`config.mk`:
```
export PLATFORM = asap7
export DESIGN_NAME = uart_imem_loader
export DESIGN_NICKNAME = d
export VERILOG_FILES = /design/src/rtl/uart_imem_loader.sv
export SDC_FILE = /design/constraint.sdc
export NUM_CORES = 1
export LEC_CHECK = 0
export BUFFER_PORTS_ARGS = -buffer_cell BUFx2_ASAP7_75t_R
export CORE_MARGIN = 1
export CORE_UTILIZATION = 65
export CORNER = TC
export DETAILED_ROUTE_END_ITERATION = 8
export PLACE_DENSITY = 0.88
export SLEW_MARGIN = 10
export SYNTH_ARGS = -nofsm -noshare
export SYNTH_HDL_FRONTEND = slang
export SYNTH_SLANG_ARGS = --single-unit
```
`constraint.sdc`:
```
# times in ps, capacitances in fF
create_clock -name clk -period 700 [get_ports clk]
set_input_delay 35 -clock clk [delete_from_list [all_inputs] [get_ports clk]]
set_output_delay 35 -clock clk [all_outputs]
set_load 5 [all_outputs]
```
`src/rtl/uart_imem_loader.sv`:
```
// Boot loader: 8N1 UART byte stream -> little-endian 32-bit words -> instruction memory.
// Optional trailing XOR checksum byte enabled by defining LOADER_CHECKSUM_EN.
module uart_imem_loader #(
  parameter int CLK_HZ    = 100_000_000,
  parameter int BAUD      = 115200,
  parameter int ADDR_W    = 10,
  parameter int MAX_WORDS = 1024
) (
  input  logic              clk,
  input  logic              rst,
  input  logic              uart_rx,
  input  logic              reload,
  output logic              imem_we,
  output logic [ADDR_W-1:0] imem_addr,
  output logic [31:0]       imem_wdata,
  output logic              cpu_hold,
  output logic              load_done,
  output logic              load_err
);

  localparam int CPB   = CLK_HZ / BAUD;
  localparam int HALF  = CPB / 2;
  localparam int CNT_W = $clog2(CPB);
  localparam int LEN_W = ADDR_W + 1;

  typedef enum logic [1:0] {RX_IDLE, RX_START, RX_DATA, RX_STOP} rx_state_t;

`ifdef LOADER_CHECKSUM_EN
  typedef enum logic [2:0] {S_LEN0, S_LEN1, S_DATA, S_CHK, S_DONE, S_ERR} ld_state_t;
  localparam ld_state_t S_FIN = S_CHK;
`else
  typedef enum logic [2:0] {S_LEN0, S_LEN1, S_DATA, S_DONE, S_ERR} ld_state_t;
  localparam ld_state_t S_FIN = S_DONE;
`endif

  // ---------------- UART receiver ----------------
  rx_state_t        rx_st, rx_nxt;
  logic             rx_meta, rx_s, rx_prev;
  logic [CNT_W-1:0] rx_cnt;
  logic [2:0]       bit_idx;
  logic [7:0]       rx_sh;
  logic             rx_valid, rx_ferr, cnt_wrap;

  assign cnt_wrap = (rx_st == RX_START) ? (rx_cnt == CNT_W'(HALF - 1))
                                        : (rx_cnt == CNT_W'(CPB - 1));

  // NOTE: every output of a combinational block gets a default first so no path leaves it unassigned (no latch).
  always_comb begin
    rx_nxt   = rx_st;
    rx_valid = 1'b0;
    rx_ferr  = 1'b0;
    case (rx_st)
      RX_IDLE:  if (rx_prev && !rx_s) rx_nxt = RX_START;
      RX_START: if (cnt_wrap) rx_nxt = rx_s ? RX_IDLE : RX_DATA;
      RX_DATA:  if (cnt_wrap && bit_idx == 3'd7) rx_nxt = RX_STOP;
      RX_STOP:  if (cnt_wrap) begin
                  rx_nxt   = RX_IDLE;
                  rx_valid = rx_s;
                  rx_ferr  = !rx_s;
                end
      default:  rx_nxt = RX_IDLE;
    endcase
  end

  // NOTE: sequential state uses non-blocking assignments so all registers update from pre-edge values.
  always_ff @(posedge clk or negedge rst) begin
    if (!rst) begin
      rx_meta <= 1'b1;
      rx_s    <= 1'b1;
      rx_prev <= 1'b1;
      rx_st   <= RX_IDLE;
      rx_cnt  <= '0;
      bit_idx <= '0;
      rx_sh   <= '0;
    end else begin
      rx_meta <= uart_rx;
      rx_s    <= rx_meta;
      rx_prev <= rx_s;
      rx_st   <= rx_nxt;
      rx_cnt  <= (rx_st == RX_IDLE || cnt_wrap) ? '0 : rx_cnt + 1'b1;
      if (rx_st == RX_IDLE) bit_idx <= '0;
      if (rx_st == RX_DATA && cnt_wrap) begin
        rx_sh   <= {rx_s, rx_sh[7:1]};
        bit_idx <= bit_idx + 1'b1;
      end
    end
  end

  // ---------------- Load protocol ----------------
  ld_state_t        st, st_nxt;
  logic [7:0]       len_lo;
  logic [LEN_W-1:0] len_q;
  logic [1:0]       byte_idx;
  logic [15:0]      len_full;
  logic             last_word, reload_go;
`ifdef LOADER_CHECKSUM_EN
  logic [7:0]       chk;
`endif

  assign len_full  = {rx_sh, len_lo};
  assign last_word = ({1'b0, imem_addr} == len_q - LEN_W'(1));
  assign reload_go = reload && (st == S_DONE || st == S_ERR);

  always_comb begin
    st_nxt = st;
    case (st)
      S_LEN0: if (rx_valid) st_nxt = S_LEN1;
      S_LEN1: if (rx_valid) begin
                if (len_full > 16'(MAX_WORDS)) st_nxt = S_ERR;
                else if (len_full != 16'd0)    st_nxt = S_DATA;
                else                           st_nxt = S_FIN;
              end
      S_DATA: if (rx_valid && byte_idx == 2'd3 && last_word) st_nxt = S_FIN;
`ifdef LOADER_CHECKSUM_EN
      S_CHK:  if (rx_valid) st_nxt = (rx_sh == chk) ? S_DONE : S_ERR;
`endif
      S_DONE, S_ERR: if (reload) st_nxt = S_LEN0;
      default: st_nxt = S_ERR;
    endcase
    // A framing error aborts any load in progress; finished states ignore the line.
    if (rx_ferr && st != S_DONE && st != S_ERR) st_nxt = S_ERR;
  end

  always_ff @(posedge clk or negedge rst) begin
    if (!rst) begin
      st         <= S_LEN0;
      len_lo     <= '0;
      len_q      <= '0;
      byte_idx   <= '0;
      imem_we    <= 1'b0;
      imem_addr  <= '0;
      imem_wdata <= '0;
`ifdef LOADER_CHECKSUM_EN
      chk        <= '0;
`endif
    end else begin
      st      <= st_nxt;
      imem_we <= 1'b0;
      // Advance only while more words follow, so the final address stays at len-1.
      if (imem_we && st == S_DATA) imem_addr <= imem_addr + 1'b1;
      if (reload_go) begin
        imem_addr <= '0;
        byte_idx  <= '0;
`ifdef LOADER_CHECKSUM_EN
        chk       <= '0;
`endif
      end else if (rx_valid && (st == S_LEN0 || st == S_LEN1 || st == S_DATA)) begin
`ifdef LOADER_CHECKSUM_EN
        chk <= chk ^ rx_sh;
`endif
        case (st)
          S_LEN0: len_lo <= rx_sh;
          S_LEN1: begin
                    len_q    <= LEN_W'(len_full);
                    byte_idx <= '0;
                  end
          default: begin
                    imem_wdata[{byte_idx, 3'b000} +: 8] <= rx_sh;
                    byte_idx <= byte_idx + 1'b1;
                    if (byte_idx == 2'd3) imem_we <= 1'b1;
                  end
        endcase
      end
    end
  end

  assign load_done = (st == S_DONE);
  assign load_err  = (st == S_ERR);
  assign cpu_hold  = (st != S_DONE);

endmodule

```
==> flow_summary_export.csv, run 1 <==
group,metric,value,unit
finish,final_cell_mix,"DFFASRHQNx1 (93), TIEHIx1 (93), BUFx2 (64), INVx1 (63), NAND2x1 (51)",
floorplanning,dieWidth,12.6,µm
finish,drive_gt1_share,31.3,%
clock_network,clk_pin_slew,47,ps
detailed_routing,vias,4836,
status,status,"completed",
finish,multiInputGateArea,32.4,µm²
timing,rsz0062_at_grt,"false",
yosys,ys_ff_latch,93,
timing,layout_setup_ws,296,ps
detailed_routing,first_pass_iters,4,
timing,min_period,404,ps
clock_network,clockBufferDepth,2,
clock_network,cts_root_buf,"BUFx2",
finish,final_cell_area,82.7,µm²
setup_path,arrival,457,ps
grt,grt_busiest_layer,"M2",
grt,grt_max_degree,45,
timing,hold_violations,0,
clock_network,cts_setup_buffers,0,
floorplanning,die_y,12.6,µm
yosys,yosysSeqAreaShare,48.7,%
grt,grt_pass1_vias,4558,
setup_path,crit_fanout,16,
timing,relSlewSlack,56.5,%
finish,seq_area,35.3,µm²
clock_network,htreeDepth,3,
yosys,synth-async-reset-ratio,100,%
detailed_routing,drt_iter0_markers,99,
setup_path,startpoint_type,"register",
power_and_ir_drop,p_total,268,µW
timing,setup_tns,0,ps
place,routabilityCongestion,0.545,
detailed_routing,post-route-drc-count,0,
timing,drv_slew,0,
grt,grt_pass1_wl,2140,µm
floorplanning,start_util,67.1,%
detailed_routing,drt-m2-wl,411,µm
yosys,ys.flop_type,"DFFASRHQNx1",
grt,grtUsageTotal,10.1,%
detailed_routing,wire_per_inst,1.81,µm
place,post_dp_cell_area,80.4,µm²
detailed_routing,postRouteAntennaNets,0,
yosys,syn_avg_cell_area,0.146,µm²
floorplanning,num_rows,38,
clock_network,clkSinkCount,93,
setup_path,crit_buf_inv,1,
yosys,yosys_warnings,1,
power_and_ir_drop,ir_worst_vdd,1.53,mV
setup_path,path_cells,"INVx2 -> AND5x1 -> AO21x2 -> AND4x2 -> AND4x1 -> OA21x2",
yosys,netlist_instances,495,
finish,fillCellCount,510,
grt,m4_usage,2.12,%
clock_network,cts_inserted_buffers,9,
place,port_buffers,49,
yosys,synthDistinctLibCells,36,
setup_path,critPathRequiredTime,753,ps
setup_path,path_delay_family,"simple AND/OR/NAND/NOR gates",
grt,m3_usage,22.0,%
timing,setup_viol,0,
timing,period_share,57.7,%
setup_path,cpMaxStageDelayCell,"AND4x1",
setup_path,crit_path_max_incr_delay,90,ps
timing,fmax,2470,MHz
place,hpwl,935,µm
detailed_routing,via_per_inst,6.79,
grt,grtUsagem2,22.1,%
clock_network,cts_tree,"done",
floorplanning,die_area,158,µm²
setup_path,crit_type,"register to register",
place,dp_slack,308,ps
finish,nets,635,
timing,max_slew.worst_pin.slew,139,ps
yosys,netlist_area,72.4,µm²
clock_network,clk_latency,70,ps
timing,finClkSkew,7.43,ps
power_and_ir_drop,p_per_area,3240,nW/µm²
power_and_ir_drop,leakage,0.0657,µW
setup_path,critPathCaptureType,"register",
grt,grt_overflow_total,0,
floorplanning,io_pins,50,
finish,n_antenna_cell,0,
detailed_routing,m3WireLength,709,µm
flow_run,cap_violations,0,
floorplanning,core-area,108,µm²
hold_path,hp-class,"input port to asynchronous set/reset pin",
detailed_routing,routed-wl-m4,128,µm
detailed_routing,wl,1290,µm
finish,syn2layout_area_growth,14.1,%
registers in the layout, summed over array words and instances, names as in the netlist:
signal,count
bit_idx,3
byte_idx,2
imem_addr,10
imem_wdata,32
imem_we,1
len_lo,8
len_q,11
rx_cnt,10
rx_meta,1
rx_prev,1
rx_s,1
rx_sh,8
rx_st,2
st,3
metrics by stage:
stage	hold slack (ps)	std cells	utilization (%)
6_report	2.12	712	76.5
5_1_grt	0.339	712	76.5
4_1_cts	1.77	712	76.5
3_5_place_dp	40.5	689	74.4
3_3_place_gp	40.5	689	74.4
2_1_floorplan	8.33	587	-
worst paths after layout:
check	start	endpoint	slack [ps]	depth (start not counted)
setup / recovery	rx_st[0]	imem_wdata[21]	296	6
setup reg to reg	rx_st[0]	imem_wdata[21]	296	6
min in group clk	uart_rx	rx_meta	9	4
hold reg to reg	rx_meta	rx_s	38	1
hold / removal	rst	imem_wdata[29]	2	3
max in group asynchronous	rst	rx_prev	533	4
synth_stat cells, drive strengths merged (8+ instances only):
cell type | count | area share [%]
OR4 | 8 | 1.2
NOR2 | 15 | 1.8
OR3 | 19 | 2.3
AND2 | 47 | 5.8
AND4 | 17 | 2.4
AND3 | 19 | 2.3
BUF | 24 | 2.7
AOI21 | 35 | 5.6
OA21 | 30 | 4.2
INV | 64 | 3.9
DFFASRHQN | 93 | 49
AO21 | 12 | 1.5
NAND2 | 52 | 6.4
XNOR2 | 13 | 2.9
OR2 | 13 | 1.6
cell type report:
cell class	count	area share, %
clock buffers	11	1.25
clock inverters	5	0.864
well taps	76	2.68
multi-input cells	313	39.2
inverters	64	3.40
repair buffers	57	5.06
flip-flops and latches	93	42.7
tie cells	93	4.92
worst min-delay path, delay by kind of cell:
| kind | cells | cell delay, ps |
|---|---|---|
| buffers and inverters | 3 | 77 |
cells by family after synthesis:
| logic type | share of synthesized area [%] |
|---|---|
| AOI/OAI and AO/OA | 14.8 |
| xor gates and xnor gates | 4.47 |
| buffers and inverters | 6.60 |
| DFF | 48.7 |
| other | 0.0604 |
| and+or+nand+nor | 25.4 |
power breakdown:
part           internal (µW)  switching, µW  total [µW]
Sequential              98.1           14.9         113
Clock                   28.3           56.7        85.0
Combinational           26.5           43.3        69.8
per-layer routing:
metal  share of wire, %  vias up
M7                    0        -
M5                  3.1        0
M4                  9.9       53
M6                    0        0
M2                   32     2688
M1                    -     1790
M3                   55      305
what timing repair did:
action,4_1_cts,5_1_grt
gates resized for setup,0,0
hold endpoints to repair,49,0
hold buffers,7,0
(Power assumes the default switching activity.)
==> run 2: changes to the inputs <==
--- a/config.mk
+++ b/config.mk
@@ -7,10 +7,10 @@
 export LEC_CHECK = 0
 export BUFFER_PORTS_ARGS = -buffer_cell BUFx2_ASAP7_75t_R
 export CORE_MARGIN = 1
-export CORE_UTILIZATION = 65
+export CORE_UTILIZATION = 60
 export CORNER = TC
 export DETAILED_ROUTE_END_ITERATION = 8
-export PLACE_DENSITY = 0.88
+export PLACE_DENSITY = 0.82
 export SLEW_MARGIN = 10
 export SYNTH_ARGS = -nofsm -noshare
 export SYNTH_HDL_FRONTEND = slang
==> constraint.sdc (replaced) <==
# times in ps, capacitances in fF
create_clock -name clk -period 419 [get_ports clk]
set_input_delay 20.95 -clock clk [delete_from_list [all_inputs] [get_ports clk]]
set_output_delay 20.95 -clock clk [all_outputs]
set_load 5 [all_outputs]
==> run 2 against run 1 <==
Net effect: die area up 7.0%; sequential power up 65%; power up 73%; wire length up 1.6%; clock-buffer cell count unchanged; first-iteration DRC count up 80%; design area up 1.1%; critical path depth up 1; worst setup slack worse by 250 ps; via count down 0.43%; the run now ends with hold timing unresolved; largest power group unchanged; highest routed layer unchanged; register-to-register slack worse by 250 ps.
==> flow_summary_export.csv, run 2 (synthesized netlist as in run 1, its figures left out) <==
group,metric,value,unit
status,status,"finished with violations",
status,violations,"hold timing",
finish,nets,639,
detailed_routing,wl,1310,µm
setup_path,crit_path_max_incr_delay,90,ps
setup_path,path_delay_family,"simple AND/OR/NAND/NOR gates",
place,dp_slack,48.7,ps
finish,n_antenna_cell,0,
place,port_buffers,49,
flow_run,cap_violations,0,
floorplanning,die_area,169,µm²
floorplanning,start_util,61.2,%
detailed_routing,first_pass_iters,4,
detailed_routing,wire_per_inst,1.82,µm
grt,grt_pass1_wl,2170,µm
timing,relSlewSlack,34.2,%
setup_path,crit_type,"register to register",
grt,grtUsageTotal,9.91,%
grt,grt_overflow_total,0,
timing,holdWs,-2.48,ps
timing,fmax,2690,MHz
clock_network,ctsResizeCount,0,
detailed_routing,post-route-drc-count,0,
floorplanning,die_y,13.0,µm
detailed_routing,drt_iter0_markers,178,
setup_path,critPathRequiredTime,469,ps
setup_path,startpoint_type,"register",
timing,hold_violations,1,
floorplanning,dieWidth,13.0,µm
place,routabilityCongestion,0.571,
finish,drive_gt1_share,31.7,%
setup_path,crit_buf_inv,0,
clock_network,clk_pin_slew,28,ps
finish,fillCellCount,623,
floorplanning,io_pins,50,
finish,largest_reg_flops,32,
clock_network,cts_inserted_buffers,9,
setup_path,path_cells,"NAND2x2 -> OR4x2 -> OR4x2 -> OR3x2 -> OR4x1 -> XNOR2x1 -> AND2x4",
finish,syn2layout_area_growth,15.3,%
setup_path,crit_fanout,6,
power_and_ir_drop,ir_worst_vdd,2.98,mV
detailed_routing,vias,4815,
clock_network,clk_latency,66,ps
setup_path,critPathCaptureType,"register",
timing,finClkSkew,4.85,ps
timing,period_share,88.8,%
place,hpwl,949,µm
setup_path,arrival,422,ps
timing,max_slew.worst_pin.slew,211,ps
setup_path,cpMaxStageDelayCell,"DFFASRHQNx1",
setup_path,critPathMostFrequentCell,"OR4x2",
clock_network,clkSinkCount,93,
floorplanning,num_rows,40,
timing,drv_slew,0,
power_and_ir_drop,leakage,0.0669,µW
grt,grt_max_degree,66,
detailed_routing,postRouteAntennaNets,0,
timing,min_period,372,ps
finish,regMostFlops,"imem_wdata",
clock_network,htreeDepth,3,
timing,rsz0062_at_grt,"false",
timing,setup_viol,0,
power_and_ir_drop,p_per_area,5540,nW/µm²
grt,grt_pass1_vias,4569,
detailed_routing,via_per_inst,6.69,
floorplanning,core-area,118,µm²
finish,final_cell_mix,"DFFASRHQNx1 (93), TIEHIx1 (93), INVx1 (63), BUFx2 (54), NAND2x1 (51)",
timing,layout_setup_ws,47.0,ps
clock_network,clockBufferDepth,2,
hold_path,hp-class,"input port to asynchronous set/reset pin",
clock_network,cts_root_buf,"BUFx4",
finish,reg_top3,"imem_wdata x32, len_q x11",
clock_network,cts_tree,"done",
timing,setup_tns,0,ps
[run 2: cell types whose count changed in the layout (fill, tap and decap cells not counted), moves of 2 or more]
cell          change
BUFx2            -10
BUFx3             +5
BUFx4             +9
CKINVDCx5p33      +2
[run 2: report_power, final]
part	switching [µW]	total (µW)	internal, µW
Combinational	74.8	120	45.0
Sequential	22.5	187	165
Clock	94.3	156	62.0
Total	192	463	272
[run 2: per-layer routing]
layer	GRT usage, %	vias to the layer above	share of wire, %	routed length [µm]
M1	-	1798	-	-
M2	21.7	2677	35	453
M3	21.3	289	54	705
M4	2.56	51	8.5	111
M5	2.94	0	3.0	39
M6	0	0	0	0
M7	0	-	0	0
[run 2: what timing repair did]
action                    4_1_cts  5_1_grt
setup buffers                   0        0
hold endpoints to repair       68        1
hold buffers                    5        1
[run 2: worst reg2reg max path, delay by kind of cell (launching register included)]
| kind | cells | stage delay (ps) |
|---|---|---|
| and+or+nand+nor | 6 | 250 |
| DFF | 1 | 90 |
| xor gates and xnor gates | 1 | 17 |
[run 2: layout make-up]
class / instances / area, µm² / area share, %
well taps: 80 / 2.33 / 2.79
multi-input cells: 313 / 32.4 / 38.7
inverters: 64 / 2.81 / 3.37
flip-flops and latches: 93 / 35.3 / 42.2
repair buffers: 61 / 4.55 / 5.44
clock buffers: 11 / 1.27 / 1.52
tie cells: 93 / 4.07 / 4.87
clock inverters: 5 / 0.904 / 1.08
[run 2: metrics by stage]
step	power (µW)	hold slack, ps	utilization, %	cells	area, µm²
global placement	307	26.5	68.4	698	80.9
floorplan	293	-5.72	-	587	76.5
detailed placement	309	26.4	68.4	698	80.9
CTS	463	0.858	70.5	719	83.5
finish	463	-2.48	70.6	720	83.6
global route	481	2.06	70.6	720	83.6
[run 2: path summary, 6_finish.rpt]
check                        start              to  slack (ps)  depth (start not counted)
max                          st[0]    imem_addr[9]          47                          7
min                            rst  imem_wdata[23]          -2                          2
max reg2reg                  st[0]    imem_addr[9]          47                          7
min reg2reg                rx_meta            rx_s          43                          1
max in group asynchronous      rst   imem_wdata[1]         284                          3
min in group clk            reload    imem_addr[0]          13                          4
==> run 3: changes to the inputs <==
--- a/config.mk
+++ b/config.mk
@@ -7,10 +7,9 @@
 export LEC_CHECK = 0
 export BUFFER_PORTS_ARGS = -buffer_cell BUFx2_ASAP7_75t_R
 export CORE_MARGIN = 1
-export CORE_UTILIZATION = 60
+export CORE_UTILIZATION = 45
 export CORNER = TC
 export DETAILED_ROUTE_END_ITERATION = 8
-export PLACE_DENSITY = 0.82
 export SLEW_MARGIN = 10
 export SYNTH_ARGS = -nofsm -noshare
 export SYNTH_HDL_FRONTEND = slang
==> run 3 against run 2 <==
Net effect: the flow now finishes without violations; non-clock buffer count grew 3; design area up 0.92%; clock-buffer cell count rose by 1; final cell count increased by 2.1%; sequential share of layout area is 0.39 points lower; clock skew down 0.26 ps; wire length rose by 3.7%; worst setup slack improved by 0.55 ps; fmax is 0.15% higher; core utilization shrank 17 points; flip-flop and latch count unchanged; die area increased by 28%; critical endpoint is now imem_wdata[0].
==> flow_summary_export.csv, run 3 (synthesized netlist as in run 1, its figures left out) <==
group,metric,value,unit
status,status,"completed",
clock_network,clk_latency,67,ps
grt,grt_overflow_total,0,
floorplanning,die_area,216,µm²
floorplanning,die_y,14.7,µm
setup_path,crit_type,"register to register",
finish,nets,642,
finish,reg_top3,"imem_wdata x32, len_q x11",
clock_network,cts_tree,"done",
grt,grt_busiest_layer,"M2",
finish,largest_reg_flops,32,
timing,max_slew.worst_pin.slew,251,ps
floorplanning,core-area,157,µm²
finish,final_cell_mix,"DFFASRHQNx1 (93), TIEHIx1 (93), INVx1 (63), BUFx2 (54), NAND2x1 (51)",
grt,grtUsageTotal,8.07,%
finish,fillCellCount,880,
setup_path,reg2reg_from,"rx_st[0]",
floorplanning,start_util,46.2,%
setup_path,critPathRequiredTime,470,ps
grt,grt_pass1_vias,4479,
floorplanning,dieWidth,14.7,µm
detailed_routing,wire_per_inst,1.85,µm
timing,period_share,88.7,%
finish,drive_gt1_share,32.0,%
grt,m4_usage,1.81,%
finish,regMostFlops,"imem_wdata",
grt,grt_max_degree,78,
setup_path,startpoint_type,"register",
timing,hold_violations,0,
finish,syn2layout_area_growth,16.4,%
clock_network,htreeDepth,3,
power_and_ir_drop,p_per_area,5660,nW/µm²
clock_network,clockBufferDepth,2,
place,hpwl,956,µm
setup_path,critPathCaptureType,"register",
flow_run,cap_violations,0,
grt,grtUsagem2,17.9,%
detailed_routing,via_per_inst,6.41,
setup_path,r2r.worst_path.cells,7,
detailed_routing,post-route-drc-count,0,
setup_path,rrSetupSlack,48,ps
floorplanning,io_pins,50,
place,numPlacedInstances,713,
setup_path,arrival,422,ps
floorplanning,num_rows,46,
clock_network,cts_root_buf,"BUFx4",
clock_network,cts_inserted_buffers,9,
detailed_routing,wl,1360,µm
timing,relSlewSlack,21.7,%
timing,finClkSkew,4.59,ps
place,port_buffers,49,
timing,drv_slew,0,
place,routabilityCongestion,0.560,
hold_path,hp-class,"input port to asynchronous set/reset pin",
finish,seq_area,35.3,µm²
timing,fmax,2690,MHz
clock_network,ctsResizeCount,0,
clock_network,clkSinkCount,93,
detailed_routing,first_pass_iters,3,
clock_network,clk_pin_slew,31,ps
timing,min_period,371,ps
setup_path,startpoint,"rx_st[0]",
finish,n_antenna_cell,0,
timing,rsz0062_at_grt,"false",
setup_path,crit_fanout,16,
grt,grt_pass1_wl,2200,µm
detailed_routing,postRouteAntennaNets,0,
power_and_ir_drop,ir_worst_vdd,2.02,mV
timing,setup_tns,0,ps
detailed_routing,vias,4711,
setup_path,regToRegEndpoint,"imem_wdata[0]",
detailed_routing,drt_iter0_markers,86,
timing,setup_viol,0,
clock_network,cts_setup_buffers,0,
finish,multiInputGateArea,32.4,µm²
power_and_ir_drop,leakage,0.0677,µW
finish,final_cells,735,
grt,m3_usage,16.8,%
run 3: metal layers:
metal / vias up / routed length (µm)
M1: 1803 / -
M3: 148 / 712
M5: 0 / 40
M2: 2711 / 547
M7: - / 0
M6: 0 / 0
M4: 49 / 57
run 3: how the worst max path moves through the flow:
stage	endpoint	slack [ps]
6_report	imem_wdata[0]	48
3_5_place_dp	st[2]	48
4_1_cts	imem_wdata[3]	49
2_1_floorplan	st[2]	62
3_3_place_gp	st[2]	52
5_1_grt	imem_wdata[2]	37
run 3: timing repair:
item                                    in CTS  in global routing
endpoints found under the hold margin       23                  0
endpoints found under the setup margin       0                  0
hold buffers                                 6                  0
run 3: layout make-up:
type	count	share of cell area, %
Sequential cell	93	41.8
Multi-Input combinational cell	313	38.4
Timing Repair Buffer	64	5.71
Tie cell	93	4.82
Inverter	64	3.34
Tap cell	92	3.18
Clock buffer	12	1.78
Clock inverter	4	0.985
run 3: critical path, cell delays in order (launching register included):
cell and delay, ps:
DFFASRHQNx1 86, INVx2 35, AND5x1 49, AO21x2 26, AND4x2 51, AND4x1 37
BUFx3 36, OA21x2 30
run 3: where the power goes:
group	internal (µW)	switching [µW]	total, µW
clock	73.0	96.8	170
sequential	165	20.8	186
combinational	46.5	75.6	122
total	284	193	477
run 3: stage by stage:
step                instance area [µm²]  total power [µW]  hold slack [ps]  utilization [%]  setup slack, ps
floorplan                          76.5               293            -5.72                -             62.5
global placement                   81.6               311             26.4             52.0             51.7
detailed placement                 81.6               312             26.4             52.0             47.7
CTS                                84.3               480             9.53             53.7             48.9
global route                       84.3               498             7.34             53.7             36.6
finish                             84.3               477            0.800             53.7             47.5
